===== src/rtl/vga_pkg.sv =====
// Shared definitions for the VGA board renderer: loader states, header layout
// and the image RAM placement.
package vga_pkg;

  typedef enum logic [2:0] {
    IDLE   = 3'd0,
    HEADER = 3'd1,
    PIXELS = 3'd2,
    DONE   = 3'd3,
    ERROR  = 3'd4
  } loader_state_t;

  localparam int          HDR_BYTES    = 16;
  localparam logic [17:0] BASE_ADDRESS = 18'h10;

  localparam logic [3:0] HDR_W_HI = 4'd0;
  localparam logic [3:0] HDR_W_LO = 4'd1;
  localparam logic [3:0] HDR_H_HI = 4'd4;
  localparam logic [3:0] HDR_H_LO = 4'd5;

  // True when both dimensions are non-zero and the pixel area fits behind the header.
  function automatic logic header_fits(input logic [15:0] w, input logic [15:0] h,
                                       input logic [31:0] prod, input logic [31:0] limit);
    return (w != 16'd0) && (h != 16'd0) && (prod <= limit);
  endfunction

endpackage


===== src/rtl/vga_image_loader_if.sv =====
// Valid/ready byte stream from the host receive path into the image loader.
interface vga_image_loader_if;
  logic [7:0] in_data;
  logic       in_valid;
  logic       in_ready;

  modport master (output in_data, output in_valid, input in_ready);
  modport slave  (input in_data, input in_valid, output in_ready);
endinterface


===== src/rtl/vga_image_loader.sv =====
// Streams a 16-byte header plus grey-scale pixels into the image RAM write
// port, parsing the dimensions and rejecting images that do not fit.
module vga_image_loader
  import vga_pkg::*;
#(
  parameter int ADDR_W    = 18,
  parameter int MEM_WORDS = 262144
) (
  input  logic                 clk,
  input  logic                 rst,
  input  logic                 start,
  vga_image_loader_if.slave    in_bus,
  output logic [ADDR_W-1:0]    wraddress,
  output logic [7:0]           wrdata,
  output logic                 wren,
  output logic [15:0]          img_width,
  output logic [15:0]          img_height,
  output logic                 busy,
  output logic                 done,
  output logic                 error
);

  localparam logic [31:0] PIX_LIMIT = 32'(MEM_WORDS - HDR_BYTES);

  loader_state_t     state_r, next_state_s;
  logic              ready_s, busy_s, accept_s;
  logic              last_hdr_s, last_pix_s, hdr_ok_s, rearm_s;
  logic [3:0]        hdr_idx_s;
  logic [ADDR_W-1:0] addr_cnt_r, rem_r, wraddress_r;
  logic [7:0]        w_hi_r, h_hi_r, wrdata_r;
  logic [15:0]       width_r, height_r;
  logic [31:0]       prod_r;
  logic              wren_r, done_r, error_r;

  // Header and pixel addresses are one contiguous run because pixels start right after the header.
  assign hdr_idx_s  = addr_cnt_r[3:0];
  assign accept_s   = in_bus.in_valid && ready_s;
  assign last_hdr_s = (state_r == HEADER) && accept_s && (hdr_idx_s == 4'd15);
  assign last_pix_s = (state_r == PIXELS) && accept_s && (rem_r == ADDR_W'(1));
  assign hdr_ok_s   = header_fits(width_r, height_r, prod_r, PIX_LIMIT);
  assign rearm_s    = start && ((state_r == IDLE) || (state_r == DONE) || (state_r == ERROR));

  // State register.
  always_ff @(posedge clk) begin
    if (rst) begin
      state_r <= IDLE;
    end else begin
      state_r <= next_state_s;
    end
  end

  // Next-state logic.
  always_comb begin
    next_state_s = state_r;
    case (state_r)
      IDLE, DONE, ERROR: begin
        if (start) next_state_s = HEADER;
        else       next_state_s = state_r;
      end
      HEADER: begin
        if (last_hdr_s) next_state_s = hdr_ok_s ? PIXELS : ERROR;
        else            next_state_s = HEADER;
      end
      PIXELS: begin
        if (last_pix_s) next_state_s = DONE;
        else            next_state_s = PIXELS;
      end
      default: next_state_s = IDLE;
    endcase
  end

  // Moore decode of ready and busy from the state register.
  always_comb begin
    ready_s = 1'b0;
    busy_s  = 1'b0;
    case (state_r)
      HEADER, PIXELS: begin
        ready_s = 1'b1;
        busy_s  = 1'b1;
      end
      ERROR:   ready_s = 1'b1;
      default: begin
        ready_s = 1'b0;
        busy_s  = 1'b0;
      end
    endcase
  end

  // Address counter, header field capture, pixel product and remaining-pixel counter.
  always_ff @(posedge clk) begin
    if (rst) begin
      addr_cnt_r <= '0;
      rem_r      <= '0;
      w_hi_r     <= 8'd0;
      h_hi_r     <= 8'd0;
      width_r    <= 16'd0;
      height_r   <= 16'd0;
      prod_r     <= 32'd0;
    end else begin
      if (rearm_s)                 addr_cnt_r <= '0;
      else if (accept_s && busy_s) addr_cnt_r <= addr_cnt_r + ADDR_W'(1);

      if ((state_r == HEADER) && accept_s) begin
        case (hdr_idx_s)
          HDR_W_HI: w_hi_r   <= in_bus.in_data;
          HDR_W_LO: width_r  <= {w_hi_r, in_bus.in_data};
          HDR_H_HI: h_hi_r   <= in_bus.in_data;
          HDR_H_LO: height_r <= {h_hi_r, in_bus.in_data};
          default: begin
          end
        endcase
      end

      prod_r <= 32'(width_r) * 32'(height_r);

      if (last_hdr_s)                           rem_r <= prod_r[ADDR_W-1:0];
      else if ((state_r == PIXELS) && accept_s) rem_r <= rem_r - ADDR_W'(1);
    end
  end

  // RAM write-port register stage and status flags; bytes drained in ERROR never write.
  always_ff @(posedge clk) begin
    if (rst) begin
      wren_r      <= 1'b0;
      wraddress_r <= '0;
      wrdata_r    <= 8'd0;
      done_r      <= 1'b0;
      error_r     <= 1'b0;
    end else begin
      wren_r      <= accept_s && busy_s;
      wraddress_r <= addr_cnt_r;
      wrdata_r    <= in_bus.in_data;
      done_r      <= last_pix_s;
      error_r     <= (next_state_s == ERROR);
    end
  end

  assign in_bus.in_ready = ready_s;
  assign busy            = busy_s;
  assign wren            = wren_r;
  assign wraddress       = wraddress_r;
  assign wrdata          = wrdata_r;
  assign done            = done_r;
  assign error           = error_r;
  assign img_width       = width_r;
  assign img_height      = height_r;

endmodule


===== src/flat_wrapper.sv =====
// flat-port wrapper written by rule: the top's interface ports become plain ports
module vga_image_loader_flat import vga_pkg::*;
#(
  parameter int ADDR_W    = 18,
  parameter int MEM_WORDS = 262144
)
  (clk, rst, start, wraddress, wrdata, wren, img_width, img_height, busy, done, error, in_bus_in_data, in_bus_in_valid, in_bus_in_ready);
  vga_image_loader_if in_bus_i ();
  input  logic clk;
  input  logic rst;
  input  logic start;
  output logic [ADDR_W-1:0] wraddress;
  output logic [7:0] wrdata;
  output logic wren;
  output logic [15:0] img_width;
  output logic [15:0] img_height;
  output logic busy;
  output logic done;
  output logic error;
  input wire logic [$bits(in_bus_i.in_data)-1:0] in_bus_in_data;
  input wire logic [$bits(in_bus_i.in_valid)-1:0] in_bus_in_valid;
  output wire logic [$bits(in_bus_i.in_ready)-1:0] in_bus_in_ready;
  assign in_bus_i.in_data = in_bus_in_data;
  assign in_bus_i.in_valid = in_bus_in_valid;
  assign in_bus_in_ready = in_bus_i.in_ready;
  vga_image_loader #(.ADDR_W(ADDR_W), .MEM_WORDS(MEM_WORDS)) u_core (.clk(clk), .rst(rst), .start(start), .in_bus(in_bus_i), .wraddress(wraddress), .wrdata(wrdata), .wren(wren), .img_width(img_width), .img_height(img_height), .busy(busy), .done(done), .error(error));
endmodule

===== config.mk =====
export PLATFORM = ihp-sg13g2
export DESIGN_NAME = vga_image_loader_flat
export DESIGN_NICKNAME = d
export VERILOG_FILES = /design/src/rtl/vga_pkg.sv /design/src/rtl/vga_image_loader_if.sv /design/src/rtl/vga_image_loader.sv /design/src/flat_wrapper.sv
export SDC_FILE = /design/constraint.sdc
export NUM_CORES = 1
export LEC_CHECK = 0
export BUFFER_PORTS_ARGS = -buffer_cell sg13g2_buf_1
export CORE_MARGIN = 20
export CORE_UTILIZATION = 35
export DETAILED_ROUTE_END_ITERATION = 10
export PLACE_DENSITY_LB_ADDON = 0.25
export SYNTH_ARGS = -nofsm -noshare
export SYNTH_HDL_FRONTEND = slang
export SYNTH_SLANG_ARGS = --single-unit

===== constraint.sdc =====
create_clock -name clk -period 5.6 [get_ports clk]
set_clock_uncertainty 0.2 [all_clocks]
set_input_delay 0.56 -clock clk [delete_from_list [all_inputs] [get_ports clk]]
set_output_delay 0.56 -clock clk [all_outputs]
set_load 0.05 [all_outputs]

# Word level (Yosys, flattened, before mapping)
# Cells that the tools add are included.
[word_totals]
register_bits = 148
latch_bits = 0
mem_bits_rw = 0
rom_bits = 0
input_bits = 12
out_inout_bits = 63
word_cells = 60
memories = 0
[op_classes]
add_sub_neg = 2
n_mul = 1
div_mod_pow = 0
order_cmp = 1
n_eq_ne = 10
n_shift = 0
n_mux = 9
bitwise = 0
reduce_logical = 24
[ops]
columns = ["operator", "n"]
rows = [
  ["two-way mux 18 bit", 2],
  ["less-or-equal comparator 32 x 18 -> 1 bit, second input constant", 1],
  ["multiplier 16 x 16 -> 32 bit", 1],
  ["nonzero test 16 bit", 2],
  ["adder 18 x 1 -> 18 bit, second input constant", 1],
  ["== test 18 x 1 -> 1 bit, second input constant", 1],
  ["subtractor 18 x 1 -> 18 bit, second input constant", 1],
  ["logical AND 1 bit", 9],
  ["two-way mux 3 bit", 3],
  ["case mux 3 bit (3 select lines)", 1],
  ["== test 4 x 3 -> 1 bit, second input constant", 2],
  ["AND reduction 2 bit", 4],
  ["== test 3 x 2 -> 1 bit, second input constant", 2],
  ["== test 3 bit, second input constant", 2],
  ["OR reduction 3 bit", 2],
  ["== test 4 x 1 -> 1 bit, second input constant", 1],
  ["== test 4 bit, second input constant", 1],
  ["zero test 4 bit", 1],
  ["OR reduction 2 bit", 2],
  ["== test 3 x 1 -> 1 bit, second input constant", 1],
  ["zero test 3 bit", 1],
  ["two-way mux 1 bit", 3],
  ["logical OR 1 bit", 2],
  ["nonzero test 2 bit", 1],
]

# Depth between registers and ports, before layout
# Gate-level depths: netlist of run 1.
[depth]
word_depth = 9
mapped_depth = 35
ltp_nobuf = 25

# Worst setup path before layout of run 1
# Ideal clock, no wire load.
[synth_timing]
path_type = "reg2reg"
startpoint = "register u_core.width_r[6] (netlist: u_core.img_width[6])"
endpoint = "register u_core.prod_r[26]"
setup_time_ns = 0.124
t_arrival_ns = 3.870
required_ns = 5.276
slack_ns = 1.406
path_stages_with_launch = 32
n_path_buf = 6
cell_sequence = "dfrbpq_1 -> buf_4 -> nand2_1 -> xor2_1 -> xnor2_1 -> buf_4 -> xnor2_1 -> xnor2_1 -> mux2_1 -> buf_4 -> o21ai_1 -> a221oi_1 -> xnor2_1 -> nor2_1 -> a221oi_1 -> nor3_2 -> nor3_2 -> a221oi_1 -> o21ai_1 -> buf_4 -> a221oi_1 -> o21ai_1 -> buf_4 -> nand3b_1 -> nand4_1 -> a221oi_1 -> o21ai_1 -> buf_4 -> o21ai_1 -> a21oi_2 -> or3_1 -> a21oi_2"
[synth_between]
elab_chain_len = 1
[synth_lines]
columns = ["item", "line_no", "rtl"]
rows = [
  ["start, declared", "vga_image_loader.sv:31", "logic [15:0] width_r, height_r;"],
  ["start signal, assigned", "vga_image_loader.sv:106", "HDR_W_LO: width_r <= {w_hi_r, in_bus.in_data};"],
  ["multiplier 16 x 16 -> 32 bit", "vga_image_loader.sv:114", "prod_r <= 32'(width_r) * 32'(height_r);"],
  ["end signal, assigned", "vga_image_loader.sv:114", ""],
  ["end, declared", "vga_image_loader.sv:32", "logic [31:0] prod_r;"],
]
# No other way between the ends.
# A chain may end at the register's enable or synchronous reset.

# Final worst setup path of run 1
[layout_timing]
startpoint = "register u_core.width_r[7] (netlist: u_core.img_width[7])"
endpoint = "register u_core.prod_r[26]"
# The elaborated chain is that of the path after synthesis.

==> results of run 1 <==
==> worst paths after layout <==
path | slack [ns] | cells past startpoint | endpoint
setup / recovery | 0.52 | 26 | u_core.prod_r[26]$_SDFF_PP0_
setup reg to reg | 0.52 | 26 | u_core.prod_r[26]$_SDFF_PP0_
hold reg to reg | 0.09 | 1 | u_core.wraddress[17]$_SDFF_PP0_
hold / removal | 0.09 | 1 | u_core.wraddress[17]$_SDFF_PP0_
==> critical path, cell delays in order (launching register included) <==
cell and delay [ns]:
dfrbpq_1 0.32, buf_1 0.28, buf_1 0.22, buf_1 0.22
nand2_1 0.14, and2_1 0.11, o21ai_1 0.17, xnor2_1 0.14
xnor2_1 0.16, xor2_1 0.15, xnor2_1 0.23, xnor2_1 0.26
xnor2_1 0.15, xnor2_1 0.20, xor2_1 0.23, xnor2_1 0.16
nor3_1 0.08, a221oi_1 0.22, o21ai_1 0.19, nand3b_1 0.09
nand4_1 0.21, a221oi_1 0.21, o21ai_1 0.15, o21ai_1 0.17
a21oi_2 0.10, or3_1 0.15, a21oi_2 0.06
==> power groups by stage <==
stage          clock network (mW)  registers (mW)  logic [mW]
3_5_place_dp                    0            1.44      0.0573
4_1_cts                      1.75            1.43      0.0577
5_1_grt                      1.80            1.44      0.0658
3_3_place_gp                    0            1.44      0.0569
2_1_floorplan                   0            1.45      0.0388
6_report                     1.73            1.43      0.0583
==> cell type report <==
| cell class | count | area (um2) | share of cell area |
|---|---|---|---|
| Inverter | 56 | 304.8 | 0.008743 |
| Timing Repair Buffer | 243 | 1800 | 0.05162 |
| Tie cell | 147 | 1067 | 0.03060 |
| Clock buffer | 49 | 2223 | 0.06375 |
| Multi-Input combinational cell | 2199 | 22200 | 0.6367 |
| Sequential cell | 147 | 7201 | 0.2065 |
| Clock inverter | 13 | 70.76 | 0.002030 |
==> stage by stage <==
stage,power [mW],utilization,area [um2]
after global routing,3.304,0.3843,34870
after floorplan,1.488,-,33480
final,3.224,0.3843,34870
after detailed placement,1.502,0.3583,32510
after global placement,1.502,0.3583,32510
after CTS,3.244,0.3836,34810
==> cell usage after synthesis, types with 9 or more instances <==
library cell | count | area (um2)
a21o_1 | 37 | 469.9
a21oi_1 | 178 | 1615
a221oi_1 | 26 | 377.4
a22oi_1 | 53 | 575.0
and2_1 | 96 | 870.9
and3_1 | 18 | 228.6
buf_1 | 154 | 1118
buf_2 | 25 | 226.8
buf_4 | 25 | 362.9
buf_8 | 29 | 684.0
dfrbpq_1 | 147 | 7201
inv_1 | 56 | 304.8
mux2_1 | 16 | 290.3
nand2_1 | 471 | 3418
nand2_2 | 9 | 97.98
nand2b_1 | 47 | 426.4
nand3_1 | 43 | 390.1
nand3b_1 | 14 | 177.8
nand4_1 | 41 | 446.3
nor2_1 | 224 | 1626
nor2b_1 | 57 | 517.1
nor3_1 | 35 | 317.5
nor4_1 | 20 | 217.7
o21ai_1 | 233 | 2114
or2_1 | 74 | 671.3
or3_1 | 9 | 114.3
xnor2_1 | 363 | 5269
xor2_1 | 116 | 1684
==> cells by family after synthesis <==
kind of cell	Yosys count
XOR/XNOR	479
buffers and inverters	296
flip-flops	147
multiplexers	16
other	1
AO/OA/AOI/OAI	530
AND/OR/NAND/NOR	1174
==> sequential cells by signal, summed over array words and instances, names as in the netlist <==
name               count
u_core.prod_r         32
u_core.img_height     16
u_core.wren            1
u_core.wraddress      18
u_core.w_hi_r          8
u_core.rem_r          18
u_core.img_width      16
u_core.h_hi_r          8
u_core.done            1
u_core.wrdata          8
u_core.addr_cnt_r     18
u_core.state_r         3
==> metal layers <==
metal | share of wire | vias up
Metal5 | 0.00023 | -
Metal1 | - | 9027
Metal4 | 0.040 | 6
Metal3 | 0.42 | 407
Metal2 | 0.54 | 7614
==> placed cells by master (no fill, tap or decap), types with 3 or more instances in the layout <==
cell type  instances
nand3b_1          14
a221oi_1          26
a22oi_1           53
nand4_1           41
a21oi_2            3
nand2b_1          47
a21oi_1          178
buf_16            49
o21ai_1          233
nor2_1           224
nand2_1          471
or4_1              3
or2_1             74
and4_1             7
mux2_1            16
xor2_1           116
nor3_2             3
tiehi            147
nor2b_1           57
buf_2              3
nor3_1            35
nand2_2            9
and2_1            96
and3_1            18
inv_1             69
nand3_1           43
buf_1            237
a21o_1            37
xnor2_1          363
or3_1              9
nor4_1            20
dfrbpq_1         147
==> flow_summary.toml, run 1 <==
[power_and_ir_drop]
comb_power_share = 0.018
clkPwrFrac = 0.537
ir_drop_v = 0.002584
switchingPower_mw = 0.5037
power_density_mw_per_mm2 = 92.47
leakagePower_nw = 3621
internal-power_mw = 2.717
pwr-share-seq = 0.445
swShare = 0.1562

[timing]
layout_worst_path_cycle_share = 0.9075
finalSetupTns_ns = 0
slew_headroom = 0.8204
drv_fanout = 1
max_clock_freq_mhz = 196.8
worst_hold_slack_ns = 0.08789
final.min_clock_period_ns = 5.082
hold_viol_final = 0
rsz0062_at_grt = "false"
fin_ws_ns = 0.5178
setup_viol = 0
drv_slew = 0
worstMarginPinSlew_ns = 0.4504

[hold_path]
hold_path_startpoint = "u_core.addr_cnt_r[17]$_SDFFE_PP0P_"
min-delay-path-class = "register to register"

[clock_network]
cts_hold_buf = 0
clk_latency_ns = 0.30
cts-root-buf = "buf_16"
cts_setup_buffers = 0
clk_pin_slew_ns = 0.02
cts.htree.levels = 5
clockBufferDepth = 3
cts_buffers = 49
post_cts_resized = 0
cts_tree = "done"
cts.sink_count = 147

[global_routing]
grt_overflow_total = 0
grt_pass1_wl_um = 108500
grt_busiest_layer = "Metal2"
metal4_usage = 0.004254
grt.metal2_usage = 0.1912
metal3_usage = 0.1156
grt_max_degree = 17
antenna_found_initial = 0
grt_pass1_vias = 16327
grt_usage = 0.07580

[worst_setup_path]
start_kind = "register"
path_max_fanout = 8
arrival_ns = 5.05
critical_path.startpoint = "u_core.img_width[7]$_SDFFE_PP0P_"
rr_startpoint = "u_core.img_width[7]$_SDFFE_PP0P_"
cp-end-kind = "register"
cp.required_ns = 5.56
path_class = "register to register"

[detailed_routing]
drc = 0
dr.pass1.iters = 5
detail_route.vias_per_cell = 5.975
wl_metal2_um = 37540
vias = 17054
antenna_left = 0
wl_um = 70040
wl_per_cell_um = 24.54
wl_metal3_um = 29680
dr_wl_metal4_um = 2811
drt_first_iter_violations = 1042

[logic_synthesis]
syn_inst = 2643
synth-main-ff-cell = "dfrbpq_1"
synth_compound_area_frac = 0.1602
ys_ff_latch = 147
avgSynthCellArea_um2 = 12.27
yosysUniqueCellTypes = 37
syn_area_mm2 = 0.03242
synth-xor-area-share = 0.2145
synth_comb_area_leader = "simple AND/OR/NAND/NOR gates"
synth.area.mux_share = 0.008955
ys_seq_area_frac = 0.2221
yosysWarningCount = 1
yosys.area_share.simple = 0.3010

[place]
dp_hpwl_um = 57720
dp_cells = 2787
place_congestion = 0.4722
dpl_worst_slack_ns = 0.3846
numPortBuffers = 74

[die]
coreArea_mm2 = 0.09073
fp-row-count = 79
dieWidth_um = 344.4
io_pins = 75
die_area_mm2 = 0.1186
tap_cells = 0
initial_core_util = 0.3573
fp.dieH_um = 344.4

[layout]
syn_to_final_growth_pct = 7.538
final_layout_size_suffix_gt1_frac = 0.02558
antenna_cells = 0
stdcell_count = 2854
fin_nets = 2855
n_fill_cell = 5976

[job]
maxCapViolCount = 0

[status]
failed_checks = "max-fanout violations"
status = "complete, but fails checks"
Note: power is estimated with default switching activity, not from simulation.
==> inputs of run 2 (changes only) <==
CELL_PAD_IN_SITES_DETAIL_PLACEMENT = 1   (was not set)
CELL_PAD_IN_SITES_GLOBAL_PLACEMENT = 1   (was not set)
==> flow_summary.toml, run 2 (synthesis results as in run 1) <==
[status]
status = "complete, but fails checks"
failed_checks = "max-fanout violations"

[power_and_ir_drop]
power_density_mw_per_mm2 = 92.60
leakagePower_nw = 3359
ir_drop_v = 0.006653
comb_power_share = 0.018
totalPowerFinal_mw = 3.230
pwr-share-seq = 0.444
clkPwrFrac = 0.537
swShare = 0.1579
internal-power_mw = 2.717
switchingPower_mw = 0.5101

[layout]
final_common_cell = "nand2_1"
n_fill_cell = 6862
top_register = "u_core.prod_r"
largest_reg_flops = 32
fin_nets = 2859
final_cell_mix = "nand2_1 (471), xnor2_1 (363), buf_1 (237)"
antenna_cells = 0
syn_to_final_growth_pct = 7.605
final_layout_size_suffix_gt1_frac = 0.02694

[place]
place_congestion = 0.4624
numPortBuffers = 74
dp_hpwl_um = 65480

[worst_setup_path]
start_kind = "register"
critPathMostFrequentCell = "xnor2_1"
max_stage_delay_ns = 0.33
r2r_cells = 26
arrival_ns = 5.22
path_max_fanout = 8
cp.required_ns = 5.58
cp-end-kind = "register"
rr_endpoint = "u_core.prod_r[26]$_SDFF_PP0_"
rr_startpoint = "u_core.img_width[3]$_SDFFE_PP0P_"
r2r_setup_slack_ns = 0.36
path_class = "register to register"
slowest_stage = "dfrbpq_1"

[detailed_routing]
wl_um = 78870
wl_per_cell_um = 27.60
drc = 0
antenna_left = 0
detail_route.vias_per_cell = 6.065
dr.pass1.iters = 5
drt_first_iter_violations = 878
vias = 17335

[clock_network]
post_cts_resized = 0
clk_latency_ns = 0.31
cts.htree.levels = 5
cts-root-buf = "buf_16"
cts_buffers = 49
cts_setup_buffers = 0
clk_pin_slew_ns = 0.02
clockBufferDepth = 3
cts_tree = "done"
cts_hold_buf = 0
cts.sink_count = 147

[die]
die_area_mm2 = 0.1186
coreArea_mm2 = 0.09073
dieWidth_um = 344.4
fp.dieH_um = 344.4
initial_core_util = 0.3573
fp-row-count = 79
tap_cells = 0
io_pins = 75

[hold_path]
min-delay-path-class = "register to register"
hold_path_startpoint = "u_core.h_hi_r[3]$_SDFFE_PP0P_"
min_to = "u_core.img_height[11]$_SDFFE_PP0P_"
hold-path-cell-count = 2

[timing]
setup_viol = 0
finalSetupTns_ns = 0
hold_viol_final = 0
rsz0062_at_grt = "false"
worstMarginPinSlew_ns = 0.4154
max_clock_freq_mhz = 190.8
layout_worst_path_cycle_share = 0.9358
final.min_clock_period_ns = 5.241
drv_slew = 0
slew_headroom = 0.8343
drv_fanout = 1
worst_hold_slack_ns = 0.09162

[global_routing]
metal4_usage = 0.0009295
metal3_usage = 0.1308
grt_busiest_layer = "Metal2"
antenna_found_initial = 0
grt_max_degree = 17
grt_overflow_total = 0
grt.metal2_usage = 0.2214
grt_pass1_vias = 17738
grt_pass1_wl_um = 122100
grt_usage = 0.08604

[job]
maxCapViolCount = 0
==> run 2: cell types whose count changed in the layout (fill, tap and decap cells not counted) <==
cell	previous run	this run
buf_2	3	8
buf_8	1	0
==> run 2: layout make-up <==
| class | instances | area (um2) | area share |
|---|---|---|---|
| clock inverters | 13 | 70.76 | 0.002028 |
| tie cells | 147 | 1067 | 0.03058 |
| clock buffers | 49 | 2223 | 0.06371 |
| inverters | 56 | 304.8 | 0.008737 |
| flip-flops and latches | 147 | 7201 | 0.2064 |
| multi-input cells | 2199 | 22200 | 0.6363 |
| repair buffers | 247 | 1822 | 0.05222 |
==> run 2: through the flow <==
step / utilization / setup WS, ns / cell area, um2 / cells
after detailed placement: 0.3590 / 0.2302 / 32570 / 2793
after CTS: 0.3842 / 0.2565 / 34860 / 2855
after floorplan: - / 1.406 / 33480 / 2789
final: 0.3845 / 0.3593 / 34890 / 2858
after global placement: 0.3590 / 0.4283 / 32570 / 2793
after global routing: 0.3845 / 0.04029 / 34890 / 2858
==> run 2: how the worst max path moves through the flow <==
stage / start / to / slack [ns] / cells after the start
2_1_floorplan: u_core.img_width[6]$_SDFFE_PP0P_ / u_core.prod_r[26]$_SDFF_PP0_ / 1.41 / 31
3_3_place_gp: u_core.img_width[5]$_SDFFE_PP0P_ / u_core.prod_r[30]$_SDFF_PP0_ / 0.43 / 25
3_5_place_dp: u_core.img_height[7]$_SDFFE_PP0P_ / u_core.prod_r[26]$_SDFF_PP0_ / 0.23 / 25
4_1_cts: u_core.img_height[7]$_SDFFE_PP0P_ / u_core.prod_r[26]$_SDFF_PP0_ / 0.26 / 25
5_1_grt: u_core.img_height[5]$_SDFFE_PP0P_ / u_core.prod_r[26]$_SDFF_PP0_ / 0.04 / 28
6_report: u_core.img_width[3]$_SDFFE_PP0P_ / u_core.prod_r[26]$_SDFF_PP0_ / 0.36 / 26
==> run 2: metal layers <==
layer / part of all wire / wire (um)
Metal5: 0 / 0
Metal4: 0.032 / 2562
Metal3: 0.42 / 32970
Metal2: 0.55 / 43330
==> run 2: critical path, delay by kind of cell, from the launching register on <==
kind                      cells  cell delay, ns
DFF                           1            0.33
xor gates and xnor gates     10            1.87
buffers and inverters         2            0.41
and+or+nand+nor               5            0.61
AOI/OAI and AO/OA             9            1.71
==> run 2: power groups by stage <==
stage | Sequential [mW] | Clock, mW | Combinational [mW]
floorplan | 1.45 | 0 | 0.0388
global placement | 1.44 | 0 | 0.0579
detailed placement | 1.44 | 0 | 0.0584
CTS | 1.43 | 1.76 | 0.0590
global route | 1.43 | 1.81 | 0.0677
finish | 1.43 | 1.74 | 0.0597
